## config.mk

```make
export PLATFORM = asap7
export DESIGN_NAME = mem_ctrl
export DESIGN_NICKNAME = d
export VERILOG_FILES = /design/src/rtl/mem_ctrl_pkg.sv /design/src/rtl/mem_rr_arbiter.sv /design/src/rtl/mem_ctrl.sv
export SDC_FILE = /design/constraint.sdc
export NUM_CORES = 1
export LEC_CHECK = 0
export ABC_AREA = 1
export BUFFER_PORTS_ARGS = -buffer_cell BUFx4_ASAP7_75t_R
export CAP_MARGIN = 20
export CELL_PAD_IN_SITES_DETAIL_PLACEMENT = 0
export CELL_PAD_IN_SITES_GLOBAL_PLACEMENT = 2
export CORE_MARGIN = 2.5
export CORE_UTILIZATION = 34
export CORNER = TC
export CTS_BUF_LIST = BUFx4_ASAP7_75t_R BUFx8_ASAP7_75t_R BUFx16f_ASAP7_75t_R
export DETAILED_ROUTE_END_ITERATION = 8
export PLACE_DENSITY = 0.82
export SYNTH_ARGS = -nofsm -noshare
export SYNTH_HDL_FRONTEND = slang
export SYNTH_SLANG_ARGS = --single-unit
```

## constraint.sdc

```tcl
# times in ps, capacitances in fF
create_clock -name clk_in -period 546 [get_ports clk_in]
set_clock_uncertainty 20 [all_clocks]
set_input_delay 27.3 -clock clk_in [delete_from_list [all_inputs] [get_ports clk_in]]
set_output_delay 27.3 -clock clk_in [all_outputs]
set_load 1 [all_outputs]
```

## src/rtl/mem_ctrl_pkg.sv

```systemverilog
`default_nettype none
// ============================================================================
// Module   : mem_ctrl_pkg
// Purpose  : Shared encodings and helpers for the memory controller slice:
//            FSM state codes, access size codes, requester IDs, the mapping
//            from size code to last byte index, and the IO-region predicate.
// Ports    : none (package)
// Revision : 1.0 - initial release
// ============================================================================
package mem_ctrl_pkg;

    // Controller FSM states
    localparam logic [1:0] c_st_idle  = 2'd0;
    localparam logic [1:0] c_st_read  = 2'd1;
    localparam logic [1:0] c_st_write = 2'd2;

    // Access size codes as presented by the LSB (3 behaves as word)
    localparam logic [1:0] c_size_byte = 2'd0;
    localparam logic [1:0] c_size_half = 2'd1;
    localparam logic [1:0] c_size_word = 2'd2;

    // Requester identifiers
    localparam logic c_req_if = 1'b0;
    localparam logic c_req_ls = 1'b1;

    // Index of the final byte of an access (byte count minus one)
    function automatic logic [1:0] size_last(input logic [1:0] size);
        logic [1:0] last;
        case (size)
            c_size_byte: last = 2'd0;
            c_size_half: last = 2'd1;
            default:     last = 2'd3;
        endcase
        return last;
    endfunction

    // True when every bit of addr[hi:lo] is set
    function automatic logic addr_is_io(input logic [63:0] addr,
                                        input int          hi,
                                        input int          lo);
        logic io;
        io = 1'b1;
        for (int i = 0; i < 64; i++) begin
            if (i >= lo && i <= hi && !addr[i]) begin
                io = 1'b0;
            end
        end
        return io;
    endfunction

endpackage
`default_nettype wire

```

## src/rtl/mem_rr_arbiter.sv

```systemverilog
`default_nettype none
// ============================================================================
// Module   : mem_rr_arbiter
// Purpose  : Two-way round-robin pick between instruction fetch and the LSB.
//            When both request, the one not granted last time wins.
// Ports    : clk_in, rst_in     - clock, async active-high reset
//            grant_en           - a grant may be issued this edge
//            if_req, ls_req     - request levels
//            grant_if, grant_ls - one-hot grant (combinational)
// Revision : 1.0 - initial release
// ============================================================================
module mem_rr_arbiter
    import mem_ctrl_pkg::*;
(
    input  logic clk_in,
    input  logic rst_in,
    input  logic grant_en,
    input  logic if_req,
    input  logic ls_req,
    output logic grant_if,
    output logic grant_ls
);

    logic r_last_grant;

    always_comb begin
        grant_if = 1'b0;
        grant_ls = 1'b0;
        if (grant_en) begin
            if (if_req && ls_req) begin
                if (r_last_grant == c_req_if) begin
                    grant_ls = 1'b1;
                end else begin
                    grant_if = 1'b1;
                end
            end else begin
                grant_if = if_req;
                grant_ls = ls_req;
            end
        end
    end

    always_ff @(posedge clk_in or posedge rst_in) begin
        if (rst_in) begin
            r_last_grant <= c_req_if;
        end else if (grant_if) begin
            r_last_grant <= c_req_if;
        end else if (grant_ls) begin
            r_last_grant <= c_req_ls;
        end
    end

endmodule
`default_nettype wire

```

## src/rtl/mem_ctrl.sv

```systemverilog
`default_nettype none
// ============================================================================
// Module   : mem_ctrl
// Purpose  : Single-port memory controller. Arbitrates fetch and LSB requests
//            round-robin, serialises 1/2/4-byte accesses into byte-wide bus
//            cycles and reassembles read data little-endian.
// Ports    : clk_in, rst_in, rdy_in       - clock, async reset, global ready
//            rob_clear_up                 - pipeline flush
//            if_req/if_addr/if_ready/if_data           - fetch port
//            ls_req/ls_wr/ls_size/ls_addr/ls_wdata/
//            ls_ready/ls_rdata                         - LSB port
//            mem_din/mem_dout/mem_a/mem_wr             - RAM/IO byte bus
//            io_buffer_full               - UART buffer full (write stall)
// Revision : 1.0 - initial release
// ============================================================================
module mem_ctrl
    import mem_ctrl_pkg::*;
#(
    parameter int ADDR_W    = 32,
    parameter int IO_SEL_HI = 17,
    parameter int IO_SEL_LO = 16
) (
    input  logic              clk_in,
    input  logic              rst_in,
    input  logic              rdy_in,
    input  logic              rob_clear_up,
    input  logic              if_req,
    input  logic [ADDR_W-1:0] if_addr,
    output logic              if_ready,
    output logic [31:0]       if_data,
    input  logic              ls_req,
    input  logic              ls_wr,
    input  logic [1:0]        ls_size,
    input  logic [ADDR_W-1:0] ls_addr,
    input  logic [31:0]       ls_wdata,
    output logic              ls_ready,
    output logic [31:0]       ls_rdata,
    input  logic [7:0]        mem_din,
    output logic [7:0]        mem_dout,
    output logic [ADDR_W-1:0] mem_a,
    output logic              mem_wr,
    input  logic              io_buffer_full
);

    logic [1:0]        r_state;
    logic [1:0]        r_cnt;      // byte index currently on the bus
    logic [1:0]        r_last;     // index of the final byte
    logic              r_req_id;
    logic [ADDR_W-1:0] r_addr;
    logic [31:0]       r_wdata;
    logic [31:0]       r_buf;      // read bytes gathered so far
    logic [ADDR_W-1:0] r_mem_a;
    logic [7:0]        r_mem_dout;
    logic              r_mem_wr;
    logic              r_if_ready;
    logic [31:0]       r_if_data;
    logic              r_ls_ready;
    logic [31:0]       r_ls_rdata;

    logic              w_grant_en;
    logic              w_grant_if;
    logic              w_grant_ls;
    logic [ADDR_W-1:0] w_sel_addr;
    logic              w_sel_wr;
    logic [1:0]        w_sel_last;
    logic [31:0]       w_rd_word;
    logic [1:0]        w_wr_idx;
    logic [ADDR_W-1:0] w_wr_addr;
    logic              w_wr_stall;
    logic              w_grant_stall;

    // The ready terms act as a one-cycle cooldown so a request level that is
    // still high from the previous transaction is not granted a second time.
    assign w_grant_en = rdy_in && (r_state == c_st_idle) && !r_if_ready &&
                        !r_ls_ready && !rob_clear_up;

    mem_rr_arbiter u_arb (
        .clk_in   (clk_in),
        .rst_in   (rst_in),
        .grant_en (w_grant_en),
        .if_req   (if_req),
        .ls_req   (ls_req),
        .grant_if (w_grant_if),
        .grant_ls (w_grant_ls)
    );

    assign w_sel_addr    = w_grant_ls ? ls_addr : if_addr;
    assign w_sel_wr      = w_grant_ls && ls_wr;
    assign w_sel_last    = w_grant_ls ? size_last(ls_size) : 2'd3;
    assign w_grant_stall = addr_is_io(64'(w_sel_addr), IO_SEL_HI, IO_SEL_LO) &&
                           io_buffer_full;

    // Read data with the byte now arriving on mem_din merged in
    always_comb begin
        w_rd_word = r_buf;
        w_rd_word[{r_cnt, 3'b000} +: 8] = mem_din;
    end

    // A byte that was actually driven with mem_wr advances the index; a
    // stalled byte is retried at the same index.
    assign w_wr_idx   = r_mem_wr ? (r_cnt + 2'd1) : r_cnt;
    assign w_wr_addr  = r_addr + ADDR_W'(w_wr_idx);
    assign w_wr_stall = addr_is_io(64'(w_wr_addr), IO_SEL_HI, IO_SEL_LO) &&
                        io_buffer_full;

    always_ff @(posedge clk_in or posedge rst_in) begin
        if (rst_in) begin
            r_state    <= c_st_idle;
            r_cnt      <= 2'd0;
            r_last     <= 2'd0;
            r_req_id   <= c_req_if;
            r_addr     <= '0;
            r_wdata    <= '0;
            r_buf      <= '0;
            r_mem_a    <= '0;
            r_mem_dout <= '0;
            r_mem_wr   <= 1'b0;
            r_if_ready <= 1'b0;
            r_if_data  <= '0;
            r_ls_ready <= 1'b0;
            r_ls_rdata <= '0;
        end else if (rdy_in) begin
            r_if_ready <= 1'b0;
            r_ls_ready <= 1'b0;
            case (r_state)
                c_st_idle: begin
                    r_mem_wr <= 1'b0;
                    if (w_grant_if || w_grant_ls) begin
                        r_addr   <= w_sel_addr;
                        r_last   <= w_sel_last;
                        r_req_id <= w_grant_ls ? c_req_ls : c_req_if;
                        r_wdata  <= ls_wdata;
                        r_cnt    <= 2'd0;
                        r_buf    <= '0;
                        r_mem_a  <= w_sel_addr;
                        if (w_sel_wr) begin
                            r_state    <= c_st_write;
                            r_mem_dout <= ls_wdata[7:0];
                            r_mem_wr   <= !w_grant_stall;
                        end else begin
                            r_state <= c_st_read;
                        end
                    end
                end
                c_st_read: begin
                    if (rob_clear_up) begin
                        // Speculative read abandoned; no ready pulse
                        r_state <= c_st_idle;
                        r_cnt   <= 2'd0;
                    end else if (r_cnt == r_last) begin
                        r_state <= c_st_idle;
                        r_cnt   <= 2'd0;
                        if (r_req_id == c_req_if) begin
                            r_if_data  <= w_rd_word;
                            r_if_ready <= 1'b1;
                        end else begin
                            r_ls_rdata <= w_rd_word;
                            r_ls_ready <= 1'b1;
                        end
                    end else begin
                        r_buf   <= w_rd_word;
                        r_cnt   <= r_cnt + 2'd1;
                        r_mem_a <= r_addr + ADDR_W'(r_cnt + 2'd1);
                    end
                end
                c_st_write: begin
                    // Flush is ignored here: the store is already committed.
                    if (r_mem_wr && (r_cnt == r_last)) begin
                        r_mem_wr   <= 1'b0;
                        r_ls_ready <= 1'b1;
                        r_state    <= c_st_idle;
                        r_cnt      <= 2'd0;
                    end else begin
                        r_cnt      <= w_wr_idx;
                        r_mem_a    <= w_wr_addr;
                        r_mem_dout <= r_wdata[{w_wr_idx, 3'b000} +: 8];
                        r_mem_wr   <= !w_wr_stall;
                    end
                end
                default: begin
                    r_state  <= c_st_idle;
                    r_cnt    <= 2'd0;
                    r_mem_wr <= 1'b0;
                end
            endcase
        end
    end

    assign if_ready = r_if_ready;
    assign if_data  = r_if_data;
    assign ls_ready = r_ls_ready;
    assign ls_rdata = r_ls_rdata;
    assign mem_a    = r_mem_a;
    assign mem_dout = r_mem_dout;
    // Gated so nothing is written to RAM while the block is frozen
    assign mem_wr   = r_mem_wr && rdy_in;

endmodule
`default_nettype wire

```

=== Word-level counts from Yosys, hierarchy flattened ===
Index checks and enable logic that the tools add are counted.

* Register bits after elaboration: 211
* Word-level logic and storage cells: 123
* Input bits: 114

* Muxes and demuxes: 55
* Add/sub/neg operators: 5
* Eq/ne operators: 11
* Bitwise operators: 3
* Reductions and logical operators: 31
* Shifts and indexed selects: 3

{| class="wikitable"
|+ Operator list
! operator !! number
|-
| 32-bit two-way mux || 8
|-
| 32-bit one-hot mux with 3 select lines || 1
|-
| 32-bit one-hot mux with 2 select lines || 1
|-
| 32-bit by 2-bit adder with 32-bit output || 1
|-
| 32-bit by 3-bit adder with 32-bit output || 1
|-
| 32-bit bitwise mux || 1
|-
| 8-bit by 7-bit variable shift with 32-bit output, first input constant || 1
|-
| 32-bit by 6-bit variable part select with 8-bit output || 1
|-
| 8-bit by 7-bit variable part select with 32-bit output || 1
|-
| 1-bit two-way mux || 24
|-
| 8-bit two-way mux || 3
|-
| 2-bit two-way mux || 11
|-
| 5-bit AND reduction || 4
|-
| 8-bit one-hot mux with 2 select lines || 1
|-
| 2-bit one-hot mux with 3 select lines || 2
|-
| 1-bit logical AND || 10
|-
| 2-bit != test, second input constant || 5
|-
| 5-bit negator with 7-bit output || 1
|-
| 6-bit AND reduction || 1
|-
| 2-bit nonzero test || 3
|-
| 1-bit logical NOT || 5
|-
| 2-bit by 1-bit == test with 1-bit output, second input constant || 2
|-
| 2-bit logical NOT || 2
|-
| 2-bit one-hot mux with 2 select lines || 1
|-
| 14 further kinds || 17
|}

=== Longest topological paths before layout ===
Gate-level depths: netlist (run 1).

* Depth in word-level cells: 14
* Depth in mapped cells: 16
* Mapped depth without buffers: 15

=== Hierarchy ===
Synthesis (run 1) repeated with hierarchy kept, for this count alone.

* Cell total of the unflattened synthesis: 1506
* Area, all modules: 193.433 um2

{| class="wikitable"
|+ By module, submodules not included
! module !! sequential area each (um2) !! instances !! cells each !! area an instance (um2)
|-
| mem_ctrl || 79.607 || 1 || 1494 || 192.033
|-
| mem_rr_arbiter || 0.379 || 1 || 12 || 1.400
|}

=== Least setup slack after synthesis (run 1) ===
OpenSTA, ideal clock, no wires.

* Path type: reg2reg
* From: register r_cnt[1]
* To: register r_mem_a[31] (netlist: mem_a[31])
* Arrival: 483.4 ps
* Path slack: 19.4 ps
* Stages on the path, launching flop included: 16
* Data required time: 502.8 ps
* Path buffers: 2
* Clock period less this slack: 526.6 ps
* Cells stage by stage: DFFASRHQNx1 > BUFx3 > INVx1 > NAND2x1 > AND2x2 > AOI21x1 > BUFx5 > FAx1 > NOR2x1 > NAND2x1 > NOR2x1 > NAND2x1 > NOR2x1 > XOR2x2 > AOI21x1 > AOI21x1

* Cells in the longest elaborated chain, start to end: 5

{| class="wikitable"
|+ Ends and longest elaborated chain
! element !! RTL line !! source
|-
| start, declared || mem_ctrl.sv:46 || <nowiki>logic [1:0] r_cnt;</nowiki>
|-
| start signal, assigned || mem_ctrl.sv:162 || <nowiki>r_cnt <= r_cnt + 2'd1;</nowiki>
|-
| start signal, assigned || mem_ctrl.sv:174 || <nowiki>r_cnt <= w_wr_idx;</nowiki>
|-
| 2-bit by 1-bit adder with 2-bit output / 2-bit by 1-bit adder with 3-bit output (equally long branches) || mem_ctrl.sv:101, mem_ctrl.sv:163 ||
|-
| 2-bit two-way mux / 32-bit by 3-bit adder with 32-bit output (equally long branches) || mem_ctrl.sv:101, mem_ctrl.sv:163 ||
|-
| 32-bit by 2-bit adder with 32-bit output / 32-bit two-way mux (equally long branches) || mem_ctrl.sv:102, mem_ctrl.sv:150 ||
|-
| 32-bit two-way mux (on tied branches) || mem_ctrl.sv:168, mem_ctrl.sv:146 ||
|-
| 32-bit one-hot mux with 3 select lines || mem_ctrl.sv:125 || <nowiki>case (r_state)</nowiki>
|-
| end signal, assigned || mem_ctrl.sv:135 || <nowiki>r_mem_a <= w_sel_addr;</nowiki>
|-
| end signal, assigned || mem_ctrl.sv:163 || <nowiki>r_mem_a <= r_addr + ADDR_W'(r_cnt + 2'd1);</nowiki>
|-
| end signal, assigned || mem_ctrl.sv:175 || <nowiki>r_mem_a <= w_wr_addr;</nowiki>
|-
| end, declared || mem_ctrl.sv:52 || <nowiki>logic [ADDR_W-1:0] r_mem_a;</nowiki>
|}

Several ways; a longest one is shown, not always the timed one. The select of a mux whose other input is x is not followed.
A chain may end at the register's enable or synchronous reset.

=== Worst setup path in the final report (run 1) ===
Ends and elaborated chain as after synthesis.

==> impl_metrics.json, run 1 <==
{
  "cts_root_buf": "BUFx8",
  "grt_pass1_wl_mm": 8.46,
  "finalSetupTns_ps": 0,
  "multi_input_area_sq_um": 102,
  "clkSinkCount": 211,
  "cp.arrival_ps": 541,
  "synth_seq_cells": 211,
  "wl_mm": 5.56,
  "dr.pass1.iters": 4,
  "outcome": "complete, no violations",
  "cp_data_required_time_ps": 589,
  "gr-total-overflow": 0,
  "report.final.slew_viol_count": 0,
  "routed_via_density": 6.42,
  "reg2reg_slack_ps": 47,
  "first_iter_violations": 263,
  "r2r-start": "r_cnt[1]",
  "grt_busiest_layer": "M2",
  "remaining_drc_errors": 0,
  "wire_per_inst_um": 2.25,
  "synthToLayoutAreaGrowth_pct": 31.5,
  "crit_start": "r_cnt[1]",
  "io_pins": 221,
  "nNetsFinal": 2404,
  "tritoncts": "done",
  "rr_worst_depth": 13,
  "m2_usage": 0.184,
  "ir_worst_vdd_mv": 4.21,
  "nFillCells": 2975,
  "die_w_um": 29.2,
  "crit_path_top_delay_cell": "DFFASRHQNx1",
  "synthFlopType": "DFFASRHQNx1",
  "grt_use_m4": 0.0277,
  "grt_pass1_vias": 14839,
  "cts_max_level": 1,
  "max_cap_violations": 0,
  "hold_path_class": "in2async",
  "worst_pin_slew_ps": 210,
  "clkLatencyLatePin_ps": 87,
  "rr_endpoint": "mem_a[31]",
  "use_m3": 0.146,
  "grt_max_degree": 104,
  "cts.path.max_buffers": 3,
  "dr_total_vias": 15867,
  "ys_top_cells_by_area": "DFFASRHQNx1, NOR2x1, AO21x1, NAND2x1, AOI21x1",
  "post-route-period-util": 0.913,
  "crit_fanout": 6,
  "final-seq-area_sq_um": 80.0,
  "coreArea_sq_um": 574,
  "num_antenna_cells": 0,
  "rsz0062_at_grt": "false",
  "gp_congestion": 0.568,
  "min_period_ps": 499,
  "die_area_sq_um": 852,
  "synth_area_sq_um": 199,
  "power_density_mw_per_mm2": 11800,
  "ys_seq_area_frac": 0.402,
  "dieHeight_um": 29.2,
  "start_util": 0.347,
  "ys_top_cells_by_count": "NOR2x1, INVx1, DFFASRHQNx1",
  "dp_hpwl_mm": 4.02,
  "ys_types": 40,
  "cellLeakagePower_nw": 185,
  "hold_violations": 0,
  "setup_violations": 0,
  "slew_headroom": 0.343,
  "row_count": 88,
  "synth.most_common_cell": "NOR2x1",
  "worst_setup_path_start_kind": "flip-flop",
  "syn_area_per_cell_sq_um": 0.127,
  "slowest_delay_ps": 63,
  "yosysTopAreaCell": "DFFASRHQNx1",
  "numPortBuffers": 220,
  "async_reset_ff_frac": 1.00,
  "ant_nets": 0,
  "clock.fmax_mhz": 2010,
  "syn_inst": 1565,
  "layout-drive-gt1-share": 0.314,
  "cts_made_buffers": 15,
  "path_cells": "BUFx3 -> NAND2x1 -> AND2x2 -> AOI21x1 -> FAx1 -> NOR2x1 -> NAND2x1 -> NOR2x1 -> NAND2x1 -> NOR2x1 -> XOR2x2 -> AOI21x1 -> AOI21x1",
  "final_util": 0.456,
  "path_class": "reg2reg",
  "synth.top_cell.area_share": 0.402,
  "yosys_warnings": 1,
  "end_kind": "flip-flop",
  "grt_usage": 0.0771,
  "cts.clk_slew.worst_paths_ps": 17
}
## critical path: cells and delay by family, from the launching register on
| kind | cells | cell delay (ps) |
|---|---|---|
| and+or+nand+nor | 7 | 236 |
| adders and majority gates | 1 | 40 |
| DFF | 1 | 63 |
| AOI/OAI and AO/OA | 3 | 43 |
| xor gates and xnor gates | 1 | 38 |
| buffers and inverters | 1 | 32 |
## layout by cell type (no fill, tap or decap), types with 3 or more instances in the layout
cell,netlist,final
XNOR2x2,4,4
AOI22x1,4,4
INVx1,213,212
DFFASRHQNx1,211,211
NOR2x2,3,3
AND2x2,39,39
AND3x1,27,27
BUFx8,0,4
BUFx4,0,221
XOR2x2,8,8
TIEHIx1,1,211
BUFx3,18,17
OR3x1,10,10
INVx2,6,6
OAI22x1,3,3
NOR2x1,327,327
AO21x1,210,210
AOI21x1,108,108
BUFx6f,4,3
NAND2x2,6,6
NAND2x1,150,150
NAND3x1,9,9
INVx3,1,3
OAI21x1,71,71
OA21x2,45,45
BUFx2,53,336
BUFx16f,0,12
NOR3x1,11,11
## layout make-up
type,count,area share
clock buffer,17,0.0178
clock inverter,7,0.00485
inverter,221,0.0379
multi-input combinational,1050,0.390
sequential,211,0.306
tap,176,0.0196
tie,211,0.0353
timing repair buffer,578,0.188
## layer usage
layer	vias up	routed length, um	part of all wire
M1	6145	-	-
M2	8809	2330	0.42
M3	784	2480	0.45
M4	129	540	0.097
M5	0	215	0.039
M6	0	0	0
M7	-	0	0
## stage by stage
stage	cell area, sq um	worst slack, ps	hold WS [ps]	power, mW	cells
after CTS	262	48.1	0.299	3.11	2471
after detailed placement	231	51.1	39.9	2.62	2111
after global routing	262	26.8	0.0210	3.23	2471
after floorplan	208	19.4	15.2	2.24	1775
final	262	47.4	2.09	3.08	2471
after global placement	231	53.4	39.7	2.61	2111
## worst max-delay path by stage
stage	to	slack, ps	cells past startpoint
floorplan	mem_a[31]	19	15
global placement	mem_a[31]	53	14
detailed placement	mem_a[31]	51	14
CTS	mem_a[31]	48	13
global route	mem_a[31]	27	13
finish	mem_a[31]	47	13
## what timing repair did
item                                   4_1_cts  5_1_grt
setup buffers                                0        0
endpoints found under the hold margin      277        0
hold buffers                               336        0
gates resized for setup                      0        0
## flip-flops by register name (all words and copies together) (netlist names), 2 cells and up
name	cells
if_data	32
ls_rdata	32
mem_a	32
r_addr	32
r_buf	32
r_wdata	32
mem_dout	8
r_cnt	2
r_last	2
r_state	2
## cells by family after synthesis
family                     count (synthesis)  synth area share
buffers and inverters                    303            0.0845
DFF                                      211             0.402
AOI/OAI and AO/OA                        445             0.228
adders and majority gates                  2           0.00205
xor gates and xnor gates                  14            0.0114
and+or+nand+nor                          589             0.272
other                                      1          0.000220
## where the power goes
| part | internal [mW] | leakage, nW | switching, mW |
|---|---|---|---|
| registers | 0.774 | 36.8 | 0.193 |
| logic | 0.803 | 140 | 0.938 |
| clock network | 0.189 | 8.37 | 0.186 |
| total | 1.77 | 185 | 1.32 |
Note: power is estimated with default switching activity, not from simulation.
==> inputs of run 2 (changes only) <==
--- a/config.mk
+++ b/config.mk
@@ -15,6 +15,7 @@
 export CORNER = TC
 export CTS_BUF_LIST = BUFx4_ASAP7_75t_R BUFx8_ASAP7_75t_R BUFx16f_ASAP7_75t_R
 export DETAILED_ROUTE_END_ITERATION = 8
+export GPL_TIMING_DRIVEN = 0
 export PLACE_DENSITY = 0.82
 export SYNTH_ARGS = -nofsm -noshare
 export SYNTH_HDL_FRONTEND = slang
==> impl_metrics.json, run 2 (synthesis results as in run 1) <==
{
  "outcome": "complete, no violations",
  "setup_violations": 0,
  "stdcell_area_sq_um": 267,
  "crit_fanout": 10,
  "first_iter_violations": 262,
  "cts_max_level": 1,
  "min_period_ps": 531,
  "cellLeakagePower_nw": 195,
  "ir_worst_vdd_mv": 3.10,
  "hold_violations": 0,
  "coreArea_sq_um": 574,
  "remaining_drc_errors": 0,
  "dieHeight_um": 29.2,
  "die_area_sq_um": 852,
  "dr.pass1.iters": 6,
  "cts.clk_slew.worst_paths_ps": 17,
  "hold-worst-slack_ps": 2.84,
  "start_util": 0.347,
  "worst_setup_path_start_kind": "flip-flop",
  "row_count": 88,
  "num_antenna_cells": 0,
  "layout-drive-gt1-share": 0.335,
  "grt_max_degree": 59,
  "cp.arrival_ps": 579,
  "final_common_cell": "BUFx2",
  "path_class": "reg2reg",
  "cts.path.max_buffers": 3,
  "hold_path_class": "in2reg",
  "nNetsFinal": 2463,
  "cp_data_required_time_ps": 594,
  "place_area_sq_um": 237,
  "end_kind": "flip-flop",
  "synthToLayoutAreaGrowth_pct": 34.4,
  "clock.fmax_mhz": 1880,
  "grt_pass1_vias": 15036,
  "io_pins": 221,
  "wire_per_inst_um": 2.37,
  "total_power_mw": 3.16,
  "gr-total-overflow": 0,
  "clkLatencyLatePin_ps": 87,
  "dp_hpwl_mm": 4.61,
  "power_density_mw_per_mm2": 11800,
  "final_cell_mix": "BUFx2, NOR2x1, BUFx4",
  "routed_via_density": 6.49,
  "worst_pin_slew_ps": 268,
  "dr_total_vias": 16414,
  "pre_cts_ws_ps": -55.3,
  "report.final.slew_viol_count": 0,
  "cts_root_buf": "BUFx8",
  "max_cap_violations": 0,
  "clkSinkCount": 211,
  "wl_mm": 6.01,
  "die_w_um": 29.2,
  "post-route-period-util": 0.972,
  "grt_pass1_wl_mm": 8.89,
  "cts_made_buffers": 15,
  "ant_nets": 0,
  "layout_setup_ws_ps": 15.0,
  "gp_congestion": 0.592,
  "tritoncts": "done",
  "numPortBuffers": 219,
  "slew_headroom": 0.163,
  "grt_usage": 0.0824
}
==> run 2: changes by cell type in the layout (fill, tap and decap cells not counted), moves of 4 or more <==
cell	before	now
BUFx2	336	377
BUFx3	17	26
NAND2x1	150	145
NAND2x2	6	11
BUFx4f	0	4
==> run 2: through the flow <==
step | utilization | cells | setup TNS, ps
6_report | 0.466 | 2531 | 0
5_1_grt | 0.466 | 2531 | -0.976
4_1_cts | 0.465 | 2521 | 0
3_5_place_dp | 0.413 | 2173 | -545
3_3_place_gp | 0.411 | 2170 | -491
2_1_floorplan | - | 1775 | 0
==> run 2: path summary, 6_finish.rpt <==
| kind | start | end | slack, ps | cells after the start |
|---|---|---|---|---|
| max | r_cnt[1] | mem_a[22] | 15 | 16 |
| min | ls_wdata[3] | mem_dout[3] | 3 | 6 |
| max reg2reg | r_cnt[1] | mem_a[22] | 15 | 16 |
| min reg2reg | u_arb.r_last_grant | u_arb.r_last_grant | 40 | 1 |
| max in group asynchronous | rst_in | r_addr[6] | 383 | 6 |
| min in group asynchronous | rst_in | if_data[13] | 8 | 6 |
==> run 2: area by class of cell <==
type                            instances  area [sq um]
Fill cell                            3179           306
Multi-Input combinational cell       1050           103
Sequential cell                       211          80.0
Timing Repair Buffer                  555          48.1
Inverter                              221          9.94
Tie cell                              211          9.23
Buffer                                 82          6.98
Tap cell                              176          5.13
Clock buffer                           19          4.93
Clock inverter                          6         0.510
==> run 2: report_power, final <==
group	switching, mW	leakage (nW)	internal, mW
sequential	0.162	36.8	0.775
clock	0.175	8.16	0.193
combinational	1.01	150	0.844
total	1.35	195	1.81
==> run 2: routing by layer <==
metal  track usage  up-vias  routed length, um
M3           0.162      809               2800
M1               -     6265                  -
M6               0        0                  0
M5          0.0164        0                203
M2           0.196     9218               2480
M7               0        -                  0
M4          0.0258      122                522
==> run 2: critical path: stages (launching register included) <==
cell	delay [ps]
DFFASRHQNx1	60
BUFx3	30
INVx1	21
NAND2x2	32
AND2x2	30
AOI21x1	14
BUFx5	37
FAx1	38
NOR2x1	38
BUFx3	33
AND2x2	26
NAND2x1	26
NOR2x2	30
AO21x1	31
NOR2x1	13
NOR2x1	14
AOI21x1	12
==> run 2: timing repair <==
item | 4_1_cts | 5_1_grt
setup endpoints to repair | 25 | 14
hold endpoints to repair | 251 | 4
hold buffers | 320 | 4
pin swaps | 2 | 6
resized for setup | 9 | 2
setup buffers | 3 | 6
==> inputs of run 3 (changes only) <==
--- a/config.mk
+++ b/config.mk
@@ -17,6 +17,7 @@
 export DETAILED_ROUTE_END_ITERATION = 8
 export GPL_TIMING_DRIVEN = 0
 export PLACE_DENSITY = 0.82
+export RECOVER_POWER = 100
 export SYNTH_ARGS = -nofsm -noshare
 export SYNTH_HDL_FRONTEND = slang
 export SYNTH_SLANG_ARGS = --single-unit
==> impl_metrics.json, run 3 (synthesis results as in run 1) <==
{
  "nNetsFinal": 2463,
  "cts.path.max_buffers": 3,
  "worst_setup_path_start_kind": "flip-flop",
  "total_power_mw": 3.14,
  "slowest_delay_ps": 60,
  "hold_violations": 0,
  "wire_per_inst_um": 2.38,
  "clkLatencyLatePin_ps": 87,
  "grt_max_degree": 59,
  "coreArea_sq_um": 574,
  "r2r-start": "r_cnt[1]",
  "synthToLayoutAreaGrowth_pct": 33.3,
  "num_antenna_cells": 0,
  "grt_pass1_vias": 15036,
  "setup_violations": 0,
  "post-route-period-util": 0.969,
  "dr_total_vias": 16425,
  "final_cell_mix": "BUFx2, NOR2x1, BUFx4, INVx1",
  "power_density_mw_per_mm2": 11800,
  "clkSinkCount": 211,
  "crit_fanout": 10,
  "grt_pass1_wl_mm": 8.89,
  "path_class": "reg2reg",
  "min_period_ps": 529,
  "ant_nets": 0,
  "grt_usage": 0.0824,
  "gp_congestion": 0.592,
  "rr_endpoint": "mem_a[22]",
  "layout-drive-gt1-share": 0.331,
  "cellLeakagePower_nw": 191,
  "tritoncts": "done",
  "max_cap_violations": 0,
  "dieHeight_um": 29.2,
  "ir_worst_vdd_mv": 3.12,
  "nFillCells": 3202,
  "cp.arrival_ps": 577,
  "outcome": "complete, no violations",
  "crit_start": "r_cnt[1]",
  "cts_made_buffers": 15,
  "cts_max_level": 1,
  "io_pins": 221,
  "remaining_drc_errors": 0,
  "final-seq-area_sq_um": 80.0,
  "start_util": 0.347,
  "path_cells": "BUFx3 -> INVx1 -> NAND2x2 -> AND2x2 -> AOI21x1 -> BUFx5 -> FAx1 -> NOR2x1 -> BUFx3 -> AND2x2 -> NAND2x1 -> NOR2x2 -> AO21x1 -> NOR2x1 -> NOR2x1 -> AOI21x1",
  "numPortBuffers": 219,
  "gr-total-overflow": 0,
  "crit_path_top_delay_cell": "DFFASRHQNx1",
  "end_kind": "flip-flop",
  "slew_headroom": 0.0101,
  "die_w_um": 29.2,
  "stdcell_area_sq_um": 265,
  "dp_hpwl_mm": 4.61,
  "cts.clk_slew.worst_paths_ps": 17,
  "die_area_sq_um": 852,
  "hold_path_class": "in2reg",
  "dr.pass1.iters": 6,
  "place_area_sq_um": 237,
  "worst_pin_slew_ps": 317,
  "wl_mm": 6.02,
  "cp_common_cell": "NOR2x1",
  "row_count": 88,
  "reg2reg_slack_ps": 17,
  "rr_worst_depth": 16,
  "clock.fmax_mhz": 1890,
  "multi_input_area_sq_um": 102,
  "cts_root_buf": "BUFx8",
  "routed_via_density": 6.49,
  "final_common_cell": "BUFx2",
  "crit_path_end": "mem_a[22]",
  "report.final.slew_viol_count": 0,
  "cp_data_required_time_ps": 594,
  "first_iter_violations": 264
}
-- run 3: changes by cell type in the layout (fill, tap and decap cells not counted), moves of 2 or more --
cell and change:
BUFx2 +17, BUFx24 -3, BUFx3 -9, BUFx4f -2, BUFx6f -2, INVx1 +4
INVx2 -3, NAND2x1 +3, NAND2x2 -3, NOR2x1 +2, NOR2x2 -2
-- run 3: metrics by stage --
step | instances | setup slack (ps) | hold slack (ps) | setup TNS (ps) | utilization
floorplan | 1775 | 19.4 | 15.2 | 0 | -
global placement | 2170 | -51.7 | 38.8 | -491 | 0.411
detailed placement | 2173 | -55.3 | 32.4 | -545 | 0.413
CTS | 2521 | 1.63 | 0.0481 | 0 | 0.465
global route | 2531 | -0.959 | 0.541 | -0.959 | 0.462
finish | 2531 | 17.0 | 2.84 | 0 | 0.462
-- run 3: cell type report --
| class | count | area share |
|---|---|---|
| tie | 211 | 0.0348 |
| sequential | 211 | 0.302 |
| timing repair buffer | 555 | 0.177 |
| buffer | 82 | 0.0243 |
| multi-input combinational | 1050 | 0.385 |
| tap | 176 | 0.0193 |
| inverter | 221 | 0.0372 |
| clock inverter | 6 | 0.00192 |
| clock buffer | 19 | 0.0186 |
-- run 3: where the power goes --
part | internal (mW) | total [mW] | switching [mW]
sequential | 0.775 | 0.937 | 0.161
combinational | 0.832 | 1.83 | 1.00
clock | 0.193 | 0.369 | 0.176
-- run 3: worst max-delay path: cells and delay by family (launching register included) --
family / cells / cell delay [ps]
DFF: 1 / 60
and+or+nand+nor: 8 / 206
adders and majority gates: 1 / 37
AOI/OAI and AO/OA: 3 / 57
buffers and inverters: 4 / 120
-- run 3: routing by layer --
metal / wire, um / GRT usage
M7: 0 / 0
M6: 0 / 0
M5: 206 / 0.0164
M4: 529 / 0.0258
M3: 2800 / 0.162
M2: 2480 / 0.196
-- run 3: how the worst min path moves through the flow --
| stage | start | end | cells after the start |
|---|---|---|---|
| 2_1_floorplan | ls_wdata[0] | r_wdata[0] | 1 |
| 3_3_place_gp | u_arb.r_last_grant | u_arb.r_last_grant | 1 |
| 3_5_place_dp | rst_in | ls_rdata[11] | 2 |
| 4_1_cts | if_addr[2] | r_addr[2] | 5 |
| 5_1_grt | if_addr[1] | r_addr[1] | 5 |
| 6_report | ls_addr[14] | mem_a[14] | 6 |
-- run 3: repair_timing --
item / 4_1_cts / 5_1_grt
pin swaps: 2 / 6
endpoints found under the setup margin: 25 / 14
gates resized for setup: 9 / 2
setup buffers: 3 / 6
endpoints found under the hold margin: 251 / 4
hold buffers: 320 / 4
